**config.mk**
```make
export PLATFORM = asap7
export DESIGN_NAME = gb_stream_tx
export DESIGN_NICKNAME = d
export VERILOG_FILES = /design/src/rtl/gb_stream_pkg.sv /design/src/rtl/gb_stream_out_reg.sv /design/src/rtl/gb_stream_tx.sv
export SDC_FILE = /design/constraint.sdc
export NUM_CORES = 1
export LEC_CHECK = 0
export ABC_AREA = 1
export ABC_CLOCK_PERIOD_IN_PS = 574
export CAP_MARGIN = 0
export CORE_MARGIN = 1.2
export CORE_UTILIZATION = 34
export CORNER = TC
export DETAILED_ROUTE_END_ITERATION = 10
export DONT_BUFFER_PORTS = 1
export PLACE_DENSITY = 0.59
export SYNTH_ARGS = -nofsm -noshare
export SYNTH_HDL_FRONTEND = slang
export SYNTH_SLANG_ARGS = --single-unit
```
**constraint.sdc**
```tcl
# times in ps, capacitances in fF
create_clock -name clk -period 574 [get_ports clk]
set_input_delay 28.7 -clock clk [delete_from_list [all_inputs] [get_ports clk]]
set_output_delay 28.7 -clock clk [all_outputs]
set_load 3 [all_outputs]
```
**src/rtl/gb_stream_pkg.sv**
```systemverilog
// Shared types and constants for the gray-balance output stream transmitter.
package gb_stream_pkg;

    typedef enum logic [3:0] {
        StIdle   = 4'b0001,
        StCtrl   = 4'b0010,
        StHeader = 4'b0100,
        StPixels = 4'b1000
    } state_t;

    localparam logic [3:0] PKT_TYPE_VIDEO = 4'h0;
    localparam logic [3:0] PKT_TYPE_CTRL  = 4'hF;
    localparam int unsigned CTRL_NIBBLES  = 9;
    localparam logic [3:0] INTERLACE_PROG = 4'h3;

    // Control-packet payload nibble for beat idx (1..9); beat 0 is the type nibble.
    function automatic logic [3:0] ctrl_nibble(input logic [3:0] idx, input logic [15:0] w,
                                               input logic [15:0] h);
        logic [3:0] nib;
        case (idx)
            4'd1:    nib = w[15:12];
            4'd2:    nib = w[11:8];
            4'd3:    nib = w[7:4];
            4'd4:    nib = w[3:0];
            4'd5:    nib = h[15:12];
            4'd6:    nib = h[11:8];
            4'd7:    nib = h[7:4];
            4'd8:    nib = h[3:0];
            4'd9:    nib = INTERLACE_PROG;
            default: nib = PKT_TYPE_CTRL;
        endcase
        return nib;
    endfunction

endpackage

```
**src/rtl/gb_stream_out_reg.sv**
```systemverilog
// Single-entry output holding register with valid/ready handshake and SOP/EOP flags.
module gb_stream_out_reg #(
    parameter int unsigned DATA_WIDTH = 14
) (
    input  logic                  clk,
    input  logic                  rst,
    input  logic                  load_req,
    input  logic [DATA_WIDTH-1:0] load_data,
    input  logic                  load_sop,
    input  logic                  load_eop,
    input  logic                  dout_ready,
    output logic                  can_load,
    output logic                  dout_valid,
    output logic [DATA_WIDTH-1:0] dout_data,
    output logic                  dout_startofpacket,
    output logic                  dout_endofpacket
);

    assign can_load = !dout_valid || dout_ready;

    always_ff @(posedge clk) begin
        if (rst) begin
            dout_valid         <= 1'b0;
            dout_data          <= '0;
            dout_startofpacket <= 1'b0;
            dout_endofpacket   <= 1'b0;
        end else if (can_load) begin
            dout_valid <= load_req;
            // Payload only changes on a real load so a drained register keeps its last beat.
            if (load_req) begin
                dout_data          <= load_data;
                dout_startofpacket <= load_sop;
                dout_endofpacket   <= load_eop;
            end
        end
    end

endmodule

```
**src/rtl/gb_stream_tx.sv**
```systemverilog
// Avalon-ST video packet transmitter: header beat then W*H pixels with SOP/EOP framing.
// Define GB_STREAM_TX_CTRL_PKT_EN to prepend a 10-beat control packet to every frame.
module gb_stream_tx
    import gb_stream_pkg::*;
#(
    parameter int unsigned DATA_WIDTH = 14,
    parameter int unsigned DIM_WIDTH  = 16
) (
    input  logic                  clk,
    input  logic                  rst,
    input  logic                  start,
    input  logic [DIM_WIDTH-1:0]  frame_width,
    input  logic [DIM_WIDTH-1:0]  frame_height,
    input  logic                  din_valid,
    output logic                  din_ready,
    input  logic [DATA_WIDTH-1:0] din_data,
    output logic                  dout_valid,
    input  logic                  dout_ready,
    output logic [DATA_WIDTH-1:0] dout_data,
    output logic                  dout_startofpacket,
    output logic                  dout_endofpacket,
    output logic                  busy
);

    state_t                state;
    logic [DIM_WIDTH-1:0]  x_cnt;
    logic [DIM_WIDTH-1:0]  y_cnt;
    logic [DIM_WIDTH-1:0]  w_lat;
    logic [DIM_WIDTH-1:0]  h_lat;
    logic [DIM_WIDTH-1:0]  w_last;
    logic [DIM_WIDTH-1:0]  h_last;
`ifdef GB_STREAM_TX_CTRL_PKT_EN
    logic [3:0]            nib_cnt;
`endif

    logic                  can_load;
    logic                  load_req;
    logic [DATA_WIDTH-1:0] load_data;
    logic                  load_sop;
    logic                  load_eop;
    logic                  xfer;
    logic                  x_at_end;
    logic                  last_pix;

    assign w_last   = w_lat - DIM_WIDTH'(1);
    assign h_last   = h_lat - DIM_WIDTH'(1);
    assign x_at_end = (x_cnt == w_last);
    assign last_pix = x_at_end && (y_cnt == h_last);

    assign din_ready = (state == StPixels) && can_load;
    assign xfer      = din_valid && din_ready;
    assign busy      = (state != StIdle) || dout_valid;

    always_comb begin
        load_req  = 1'b0;
        load_data = '0;
        load_sop  = 1'b0;
        load_eop  = 1'b0;
        unique case (state)
`ifdef GB_STREAM_TX_CTRL_PKT_EN
            StCtrl: begin
                load_req  = 1'b1;
                load_data = DATA_WIDTH'(ctrl_nibble(nib_cnt, 16'(w_lat), 16'(h_lat)));
                load_sop  = (nib_cnt == 4'd0);
                load_eop  = (nib_cnt == 4'(CTRL_NIBBLES));
            end
`endif
            StHeader: begin
                load_req  = 1'b1;
                load_data = DATA_WIDTH'(PKT_TYPE_VIDEO);
                load_sop  = 1'b1;
            end
            StPixels: begin
                load_req  = din_valid;
                load_data = din_data;
                load_eop  = last_pix;
            end
            default: ;
        endcase
    end

    always_ff @(posedge clk) begin
        if (rst) begin
            state <= StIdle;
            x_cnt <= '0;
            y_cnt <= '0;
            w_lat <= '0;
            h_lat <= '0;
`ifdef GB_STREAM_TX_CTRL_PKT_EN
            nib_cnt <= '0;
`endif
        end else begin
            unique case (state)
                StIdle: begin
                    if (start && (frame_width != '0) && (frame_height != '0)) begin
                        w_lat <= frame_width;
                        h_lat <= frame_height;
                        x_cnt <= '0;
                        y_cnt <= '0;
`ifdef GB_STREAM_TX_CTRL_PKT_EN
                        nib_cnt <= '0;
                        state   <= StCtrl;
`else
                        state <= StHeader;
`endif
                    end
                end
`ifdef GB_STREAM_TX_CTRL_PKT_EN
                StCtrl: begin
                    if (can_load) begin
                        if (nib_cnt == 4'(CTRL_NIBBLES)) begin
                            state <= StHeader;
                        end else begin
                            nib_cnt <= nib_cnt + 4'd1;
                        end
                    end
                end
`endif
                StHeader: begin
                    if (can_load) begin
                        state <= StPixels;
                    end
                end
                StPixels: begin
                    if (xfer) begin
                        if (x_at_end) begin
                            x_cnt <= '0;
                            if (y_cnt == h_last) begin
                                y_cnt <= '0;
                                state <= StIdle;
                            end else begin
                                y_cnt <= y_cnt + DIM_WIDTH'(1);
                            end
                        end else begin
                            x_cnt <= x_cnt + DIM_WIDTH'(1);
                        end
                    end
                end
                default: state <= StIdle;
            endcase
        end
    end

    gb_stream_out_reg #(
        .DATA_WIDTH (DATA_WIDTH)
    ) u_out_reg (
        .clk                (clk),
        .rst                (rst),
        .load_req           (load_req),
        .load_data          (load_data),
        .load_sop           (load_sop),
        .load_eop           (load_eop),
        .dout_ready         (dout_ready),
        .can_load           (can_load),
        .dout_valid         (dout_valid),
        .dout_data          (dout_data),
        .dout_startofpacket (dout_startofpacket),
        .dout_endofpacket   (dout_endofpacket)
    );

endmodule

```
==> key figures, run 1 <==
Clocking
  • Setup Buffers After CTS: 0
  • Clock Tree Buf Depth: 2
  • Clk pin slew, worst setup/hold paths: 29 ps
  • H-tree Lvls: 3
  • CTS tree: done
  • PostCTS Resize Cnt: 0
  • CTS Sinks: 84
  • Clock latency on the worst-skew pair: 67 ps
  • TritonCTS buffer count: 9
  • Root buf cell: BUFx4

Timing
  • Post-route minimum period: 440 ps
  • Final setup vio count: 0
  • Total negative slack: 0 ps
  • Final period util: 76.7%
  • Rel. slew slack: 34.9%
  • Layout Skew: 5.36 ps
  • Final WS setup: 134 ps
  • Slew @ Worst Pin: 208 ps
  • Final Slew Violations: 0
  • RSZ-0062 raised after global routing: false
  • Fmax: 2270 MHz
  • Hold Violations, Final: 0

Floorplan
  • Num rows: 58
  • Die width: 18.5 µm
  • Initial core utilization: 35.1%
  • Core region area: 250 µm²
  • Die area: 341 µm²
  • Die extent in y: 18.5 µm
  • # IOs: 70

Setup path
  • Crit-path max FO: 15
  • R2r endpoint: y_cnt[0]$_SDFFE_PP0P_
  • Worst setup SP type: flip-flop
  • Critical path class: flip-flop to flip-flop
  • CP cell instances: NAND2x2 -> NOR2x2 -> NAND2x2 -> NOR2x2 -> NAND2x1 -> NAND2x1 -> NOR2x1 -> INVx1 -> NOR2x1 -> NAND3x1 -> AOI21x1 -> XOR2x2 -> NOR2x2
  • Required time of the critical path: 627 ps
  • CP arrival: 493 ps
  • Crit-path slowest cell: AOI21x1
  • FF-to-FF Start: w_lat[1]$_SDFFE_PP0P_
  • Endpoint class of the critical path: flip-flop
  • Most used cell, CP: NOR2x2
  • Flop-to-flop setup slack: 134 ps
  • CP peak stage delay: 85 ps
  • R2R cell count: 13

Route
  • Post-route ant nets: 0
  • DR DRC count: 0
  • DR WL M3: 761 µm
  • Wire length on M2: 805 µm
  • Drt wl/cell: 1.91 µm
  • Vias post-DR: 5874
  • Final wirelength: 1.75 mm
  • DR iter-0 viols: 56
  • M4 WL post-DR: 152 µm
  • Via/cell ratio: 6.41
  • DR pass1 iterations: 4

Layout
  • Nets: 848
  • # diodes: 0
  • Most frequent cells in the layout: 105 x NAND2x1, 100 x BUFx2, 95 x INVx1
  • Final cell count without fillers: 917
  • Share of layout cells above drive strength 1: 36.3%
  • # fillers: 1244
  • Area grow syn2layout: 11.8%
  • Most common cell after layout, fill and taps aside: NAND2x1

Place
  • Final Wtd Congestion: 0.535
  • HPWL Detailed: 1.28 mm
  • IO Port Bufs: 0
  • DP Cell Count: 802
  • Pre-CTS WS: 134 ps

Power and ir drop
  • Maximum vdd drop: 0.00268 V
  • P per Cell Area: 6500 nW/µm²
  • Leakage power: 81.4 nW

Min path
  • Hold_sp: frame_width[10]
  • WHS Endpoint: w_lat[10]$_SDFFE_PP0P_
  • Min-delay worst type: input pin to flip-flop
  • Worst hold path stage count: 3

Synth
  • Yosys reg bits: 84
  • Synth area leaders: DFFHQNx1 28%, NAND2x1 10%, XOR2x2 6.9%
  • Synthesized area: 87.8 µm²
  • Syn Area/Cell: 0.125 µm²
  • Main flop type after synthesis: DFFHQNx1
  • Mapped Cells: 705
  • Synth warn: 1
  • Post-synthesis async set-or-reset flop share: 0%
  • Syn Nets: 756
  • Sequential element share of the synthesized area: 27.9%
  • Synth top area share: 27.9%
  • Dominant cell type by area after synthesis: DFFHQNx1
  • Post-synth cell types: 35

GRT
  • Global-route wire length before repair: 2.76 mm
  • GR Overflow Total: 0
  • Vias in the first global route: 5506
  • Pin count of the biggest net entering global routing: 55
  • GRT Util Overall: 6.27%

Flow run
  • Max Cap Viol: 0

Status
  • Status: complete, no violations
## power breakdown
group / internal (W) / switching (W) / total [W]
clock: 0.0000401 / 0.0000653 / 0.000105
combinational: 0.000133 / 0.000181 / 0.000314
sequential: 0.000197 / 0.0000216 / 0.000218
## Yosys cell counts, types with 16 or more instances
cell / number
OAI21x1: 35
NOR2x1: 63
OA211x2: 19
AND2x2: 34
NOR2x2: 17
BUFx2: 16
NAND3x1: 26
XOR2x2: 38
NAND2x1: 105
XNOR2x2: 16
INVx1: 95
DFFHQNx1: 84
AOI21x1: 32
OA21x2: 24
## metrics by stage
stage	util, %	cell area, µm²	hold WS (ps)	total power (W)
global placement	35.7	89.4	27.5	0.000524
finish	39.2	98.2	6.94	0.000638
global route	39.2	98.2	1.49	0.000663
detailed placement	35.7	89.4	27.5	0.000523
CTS	39.2	98.2	3.60	0.000643
floorplan	-	87.8	36.0	0.000506
## how the worst max path moves through the flow
| stage | from | cells after the start | slack (ps) | endpoint |
|---|---|---|---|---|
| floorplan | h_lat[0]$_SDFFE_PP0P_ | 13 | 184 | y_cnt[10]$_SDFFE_PP0P_ |
| global placement | w_lat[1]$_SDFFE_PP0P_ | 13 | 139 | y_cnt[0]$_SDFFE_PP0P_ |
| detailed placement | w_lat[1]$_SDFFE_PP0P_ | 13 | 134 | y_cnt[0]$_SDFFE_PP0P_ |
| CTS | w_lat[1]$_SDFFE_PP0P_ | 13 | 133 | y_cnt[0]$_SDFFE_PP0P_ |
| global route | w_lat[1]$_SDFFE_PP0P_ | 13 | 114 | y_cnt[0]$_SDFFE_PP0P_ |
| finish | w_lat[1]$_SDFFE_PP0P_ | 13 | 134 | y_cnt[0]$_SDFFE_PP0P_ |
## state kept, by name, indices dropped and copies added, names as in the netlist
register / count
h_lat: 16
u_out_reg.dout_valid: 1
y_cnt: 16
u_out_reg.dout_startofpacket: 1
state: 3
u_out_reg.dout_endofpacket: 1
x_cnt: 16
w_lat: 16
u_out_reg.dout_data: 14
## kinds of logic (layout without fill, tap and decap cells)
logic type	after synthesis	in the layout	share of synthesized area (%)
xor+xnor	60	60	11.1
compound gates	138	138	17.7
buf+inv	123	219	7.54
simple gates	300	300	35.8
flops	84	84	27.9
## critical path: cells and delay by family (launching register included)
family	cells	cell delay, ps
simple gates	10	197
compound gates	1	85
flops	1	77
xor+xnor	1	49
buf+inv	1	13
## per-layer routing
metal,global-route usage (%),vias up,part of all wire (%)
M1,-,2429,-
M6,0,0,0
M5,1.39,0,1.9
M3,11.2,217,43
M2,15.7,3203,46
M4,2.48,25,8.7
M7,0,-,0
## layout make-up
| type | count | area, µm² | area share (%) |
|---|---|---|---|
| multi-input cells | 498 | 56.7 | 57.7 |
| flip-flops and latches | 84 | 24.5 | 24.9 |
| repair buffers | 103 | 7.55 | 7.69 |
| inverters | 101 | 4.52 | 4.60 |
| well taps | 116 | 3.38 | 3.44 |
| clock buffers | 10 | 1.12 | 1.14 |
| clock inverters | 5 | 0.437 | 0.445 |
## what timing repair did
item                                    CTS  global route
hold endpoints to repair                 58             0
endpoints found under the setup margin    0             0
hold buffers                            100             0
Note: power is estimated with default switching activity, not from simulation.
==> run 2: changes to the inputs <==
- ABC_AREA: 1 -> 0
- ABC_CLOCK_PERIOD_IN_PS: 574 -> 390
- PLACE_DENSITY: 0.59 -> 0.61
- clock period: 574 -> 390 ps (I/O delays scaled with it)
==> key figures, run 2 <==
Floorplan
  • Die extent in y: 17.2 µm
  • Num rows: 54
  • Die width: 17.2 µm
  • Core region area: 215 µm²
  • Die area: 297 µm²
  • Initial core utilization: 34.8%
  • # IOs: 70

Power and ir drop
  • Leakage power: 87.0 nW
  • Switching pwr: 0.000252 W
  • Sequential Power Share: 37.6%
  • P per Cell Area: 8770 nW/µm²
  • Net Sw Frac: 31.5%
  • Clock share of power: 24.9%
  • Maximum vdd drop: 0.00237 V
  • Total Power: 0.000802 W
  • Internal power: 0.000550 W
  • Gate power share: 37.5%

Synth
  • Post-synthesis async set-or-reset flop share: 0%
  • Top cells by count, synth: 84 x DFFHQNx1, 54 x INVx1, 48 x OA211x2, 47 x AND2x2, 44 x NAND2x1
  • Yosys reg bits: 84
  • Synth area leaders: DFFHQNx1 33%, OA211x2 7.5%, AND2x2 5.5%
  • Syn Area/Cell: 0.127 µm²
  • Top-count cell post-synth: DFFHQNx1
  • Sequential element share of the synthesized area: 32.8%
  • Dominant cell type by area after synthesis: DFFHQNx1
  • Post-synth cell types: 35
  • Syn Nets: 641
  • Synthesized area: 74.7 µm²
  • Synth warn: 1
  • Mapped Cells: 590
  • Synth top area share: 32.8%
  • Main flop type after synthesis: DFFHQNx1

Timing
  • Slew @ Worst Pin: 106 ps
  • Total negative slack: 0 ps
  • Post-route minimum period: 384 ps
  • Layout Skew: 4.79 ps
  • Final Slew Violations: 0
  • Fmax: 2600 MHz
  • Hold Violations, Final: 0
  • Final period util: 98.4%
  • Rel. slew slack: 66.8%
  • Final setup vio count: 0
  • RSZ-0062 raised after global routing: true

Setup path
  • CP cell instances: BUFx3 -> XNOR2x2 -> OR3x1 -> AO21x1 -> AO221x1 -> OR3x1 -> OA33x2 -> BUFx3 -> OAI21x1 -> OA211x2
  • FF-to-FF Start: w_lat[3]$_SDFFE_PP0P_
  • Flop-to-flop setup slack: 6 ps
  • R2r endpoint: y_cnt[12]$_SDFFE_PP0P_
  • CP peak stage delay: 59 ps
  • CP arrival: 439 ps
  • Worst setup SP type: flip-flop
  • Crit-path slowest cell: DFFHQNx1
  • Crit path buf inv count: 2
  • CP delay by family, top: compound AO/OA/AOI/OAI gates
  • Required time of the critical path: 445 ps
  • Critical path class: flip-flop to flip-flop
  • Crit-path max FO: 7
  • R2R cell count: 10
  • Endpoint class of the critical path: flip-flop

Min path
  • Hold_sp: rst
  • Min-delay worst type: input pin to flip-flop
  • Worst hold path stage count: 4
  • WHS Endpoint: u_out_reg.dout_endofpacket$_SDFFE_PP0P_

GRT
  • Global-route wire length before repair: 2.63 mm
  • Pin count of the biggest net entering global routing: 61
  • GR Overflow Total: 0
  • Vias in the first global route: 5685
  • GRT Util Overall: 6.72%

Clocking
  • Clock latency on the worst-skew pair: 67 ps
  • Clk pin slew, worst setup/hold paths: 27 ps
  • Root buf cell: BUFx4
  • H-tree Lvls: 3
  • TritonCTS buffer count: 9
  • CTS tree: done
  • CTS Sinks: 84
  • Clock Tree Buf Depth: 2

Route
  • Drt wl/cell: 1.94 µm
  • DR DRC count: 0
  • Via/cell ratio: 6.89
  • Final wirelength: 1.67 mm
  • Post-route ant nets: 0
  • DR pass1 iterations: 4
  • DR iter-0 viols: 98
  • Vias post-DR: 5918

Layout
  • Post-route cell area: 91.4 µm²
  • # diodes: 0
  • Share of layout cells above drive strength 1: 49.7%
  • Nets: 797
  • Final cell count without fillers: 859
  • Most frequent cells in the layout: 124 x BUFx2, 84 x DFFHQNx1, 54 x INVx1
  • # fillers: 1011
  • Area grow syn2layout: 22.3%
  • Most common cell after layout, fill and taps aside: BUFx2

Place
  • HPWL Detailed: 1.18 mm
  • Final Wtd Congestion: 0.546
  • IO Port Bufs: 0
  • DP Cell Count: 708
  • Dpl cell area: 79.0 µm²

Flow run
  • Max Cap Viol: 0

Status
  • Status: complete, no violations
-- run 2: tightest hold or removal path, cell delays in order --
cell and delay [ps]:
BUFx2 13, BUFx2 20, BUFx2 23, AOI21x1 9
-- run 2: final cells by class --
class	instances	area (µm²)	area share, %
Sequential cell	84	24.5	26.8
Timing Repair Buffer	174	13.6	14.9
Clock inverter	3	0.248	0.271
Inverter	54	2.36	2.58
Multi-Input combinational cell	423	45.5	49.8
Tap cell	108	3.15	3.44
Clock buffer	13	2.03	2.22
-- run 2: cells by family (layout without fill, tap and decap cells) --
family,count (synthesis),in the layout,share of synthesized area [%]
compound gates,135,136,20.1
buf+inv,84,244,6.60
xor+xnor,41,41,8.82
simple gates,246,246,31.7
flops,84,84,32.8
-- run 2: worst max-delay path by stage --
stage / from / endpoint / slack (ps) / cells after the start
floorplan: w_lat[1]$_SDFFE_PP0P_ / y_cnt[11]$_SDFFE_PP0P_ / -5 / 10
global placement: w_lat[0]$_SDFFE_PP0P_ / y_cnt[10]$_SDFFE_PP0P_ / -1 / 9
detailed placement: w_lat[0]$_SDFFE_PP0P_ / y_cnt[10]$_SDFFE_PP0P_ / -5 / 9
CTS: w_lat[3]$_SDFFE_PP0P_ / y_cnt[12]$_SDFFE_PP0P_ / 4 / 10
global route: w_lat[3]$_SDFFE_PP0P_ / y_cnt[13]$_SDFFE_PP0P_ / -3 / 10
finish: w_lat[3]$_SDFFE_PP0P_ / y_cnt[12]$_SDFFE_PP0P_ / 6 / 10
-- run 2: timing repair --
| item | in CTS | in global routing |
|---|---|---|
| setup endpoints to repair | 4 | 9 |
| gates resized for setup | 0 | 3 |
| endpoints found under the hold margin | 54 | 4 |
| setup buffers | 4 | 6 |
| hold buffers | 119 | 4 |
| gates cloned | 0 | 2 |
| pin swaps | 1 | 8 |
-- run 2: power groups by stage --
stage	logic (W)	clock network, W	registers, W
after global routing	0.000313	0.000211	0.000303
final	0.000301	0.000200	0.000302
after detailed placement	0.000259	0	0.000313
after global placement	0.000256	0	0.000313
after floorplan	0.000220	0	0.000316
after CTS	0.000288	0.000202	0.000302
-- run 2: stage by stage --
step                      worst slack (ps)  utilization, %  hold slack [ps]
after floorplan                      -5.45               -             14.2
after global placement               -1.35            36.7             15.7
after detailed placement             -5.40            36.7             15.8
after CTS                             4.24            42.0            0.462
after global routing                 -3.11            42.5            0.440
final                                 6.11            42.5             3.11
-- run 2: per-layer routing --
| layer | global-route usage (%) | up-vias | wire [µm] |
|---|---|---|---|
| M6 | 0 | 0 | 0 |
| M1 | - | 2357 | - |
| M3 | 14.8 | 262 | 866 |
| M7 | 0 | - | 0 |
| M5 | 2.86 | 2 | 100 |
| M2 | 13.3 | 3199 | 616 |
| M4 | 1.47 | 98 | 87 |
==> run 3: changes to the inputs <==
- ABC_CLOCK_PERIOD_IN_PS: 390 -> 310
- CTS_CLUSTER_SIZE: unset -> 25
- clock period: 390 -> 310 ps (I/O delays scaled with it)
==> key figures, run 3 (synthesis gave the netlist of run 2 again) <==
Setup path
  • R2r endpoint: y_cnt[13]$_SDFFE_PP0P_
  • Required time of the critical path: 363 ps
  • Worst Setup EP: y_cnt[13]$_SDFFE_PP0P_
  • CP peak stage delay: 58 ps
  • CP delay by family, top: simple AND/OR/NAND/NOR gates
  • Flop-to-flop setup slack: -65 ps
  • Crit-path max FO: 10
  • Crit path depth: 9
  • CP arrival: 428 ps
  • Endpoint class of the critical path: flip-flop
  • Critical path class: flip-flop to flip-flop
  • Crit path buf inv count: 1
  • Crit-path slowest cell: DFFHQNx1
  • FF-to-FF Start: w_lat[2]$_SDFFE_PP0P_
  • Worst setup startpoint: w_lat[2]$_SDFFE_PP0P_
  • CP cell instances: AND4x2 -> AND3x1 -> XNOR2x2 -> AO221x1 -> OR3x1 -> OA33x2 -> BUFx6f -> OAI21x1 -> OA211x2
  • R2R cell count: 9
  • Worst setup SP type: flip-flop

Layout
  • # fillers: 1031
  • Share of layout cells above drive strength 1: 56.1%
  • Final core utilization: 46.4%
  • Final cell count without fillers: 941
  • Area grow syn2layout: 33.5%
  • Nets: 882
  • # diodes: 0
  • Most common cell after layout, fill and taps aside: BUFx2
  • Most frequent cells in the layout: 134 x BUFx2, 114 x BUFx3, 84 x DFFHQNx1

Timing
  • Fmax: 2670 MHz
  • Hold WS: 4.10 ps
  • RSZ-0062 raised after global routing: true
  • Rel. slew slack: 52.4%
  • Final Slew Violations: 0
  • Final period util: 121%
  • Final setup vio count: 52
  • Layout Skew: 5.81 ps
  • Hold Violations, Final: 0
  • Final WS setup: -64.8 ps
  • Slew @ Worst Pin: 152 ps
  • Post-route minimum period: 375 ps

Status
  • Failing checks: setup timing
  • Status: finished with violations

GRT
  • Pin count of the biggest net entering global routing: 49
  • Global-route wire length before repair: 2.81 mm
  • Vias in the first global route: 6107
  • GRT Util Overall: 7.29%
  • GR Overflow Total: 0

Place
  • IO Port Bufs: 0
  • DP Cell Count: 785
  • Pre-CTS WS: -76.7 ps
  • HPWL Detailed: 1.29 mm
  • Final Wtd Congestion: 0.538

Route
  • Wire length on M2: 645 µm
  • Drt wl/cell: 1.93 µm
  • Final wirelength: 1.82 mm
  • DR DRC count: 0
  • DR WL M3: 968 µm
  • DR pass1 iterations: 4
  • Vias post-DR: 6302
  • Via/cell ratio: 6.70
  • DR iter-0 viols: 69
  • M4 WL post-DR: 114 µm
  • Post-route ant nets: 0

Floorplan
  • Initial core utilization: 34.8%
  • Num rows: 54
  • Die width: 17.2 µm
  • # IOs: 70
  • Die area: 297 µm²
  • Core region area: 215 µm²
  • Die extent in y: 17.2 µm

Clocking
  • Clock Tree Buf Depth: 2
  • H-tree Lvls: 3
  • CTS Sinks: 84
  • Root buf cell: BUFx4
  • Clk pin slew, worst setup/hold paths: 27 ps
  • Clock latency on the worst-skew pair: 67 ps
  • CTS tree: done
  • TritonCTS buffer count: 9

Min path
  • Min-delay worst type: input pin to flip-flop

Power and ir drop
  • Leakage power: 102 nW
  • P per Cell Area: 10400 nW/µm²
  • Total Power: 0.00104 W
  • Maximum vdd drop: 0.00265 V

Flow run
  • Max Cap Viol: 0
==> run 3: how the worst min path moves through the flow <==
stage	depth (start not counted)	start	to
after floorplan	1	rst	u_out_reg.dout_endofpacket$_SDFFE_PP0P_
after global placement	1	rst	u_out_reg.dout_endofpacket$_SDFFE_PP0P_
after detailed placement	1	rst	u_out_reg.dout_endofpacket$_SDFFE_PP0P_
after CTS	4	din_data[4]	u_out_reg.dout_data[4]$_SDFFE_PP0P_
after global routing	4	din_data[1]	u_out_reg.dout_data[1]$_SDFFE_PP0P_
final	4	dout_ready	state[2]$_SDFFE_PP0P_
==> run 3: cell type report <==
cell class / instances / area (µm²) / area share (%)
multi-input combinational: 424 / 46.6 / 46.8
inverter: 54 / 2.38 / 2.38
sequential: 84 / 24.5 / 24.6
tap: 108 / 3.15 / 3.16
timing repair buffer: 258 / 21.3 / 21.3
clock buffer: 13 / 1.79 / 1.80
==> run 3: worst register-to-register path, stage by stage, from the launching register on <==
cell and delay (ps):
DFFHQNx1 58, AND4x2 52, AND3x1 31, XNOR2x2 35, AO221x1 34, OR3x1 39
OA33x2 47, BUFx6f 26, OAI21x1 13, OA211x2 28
==> run 3: power breakdown <==
group	leakage [nW]	internal, W	switching [W]
Clock	2.37	0.000110	0.000108
Sequential	18.6	0.000358	0.0000198
Combinational	80.5	0.000246	0.000197
Total	102	0.000714	0.000325
==> run 3: what timing repair did <==
item	4_1_cts	5_1_grt
setup buffers	5	2
gates cloned	2	0
pin swaps	20	9
endpoints found under the setup margin	35	60
gates resized for setup	7	15
hold buffers	131	3
hold endpoints to repair	52	3
==> run 3: stage by stage <==
step | setup TNS (ps) | area, µm²
after floorplan | -2054 | 75.2
after global placement | -2061 | 86.1
after detailed placement | -2151 | 86.1
after CTS | -1820 | 98.5
after global routing | -2206 | 99.7
final | -1993 | 99.7
==> run 3: per-layer routing <==
layer	part of all wire, %	global-route usage (%)
M7	0	0
M6	0	0
M5	4.8	2.67
M4	6.3	1.68
M3	53	16.4
M2	36	14.3
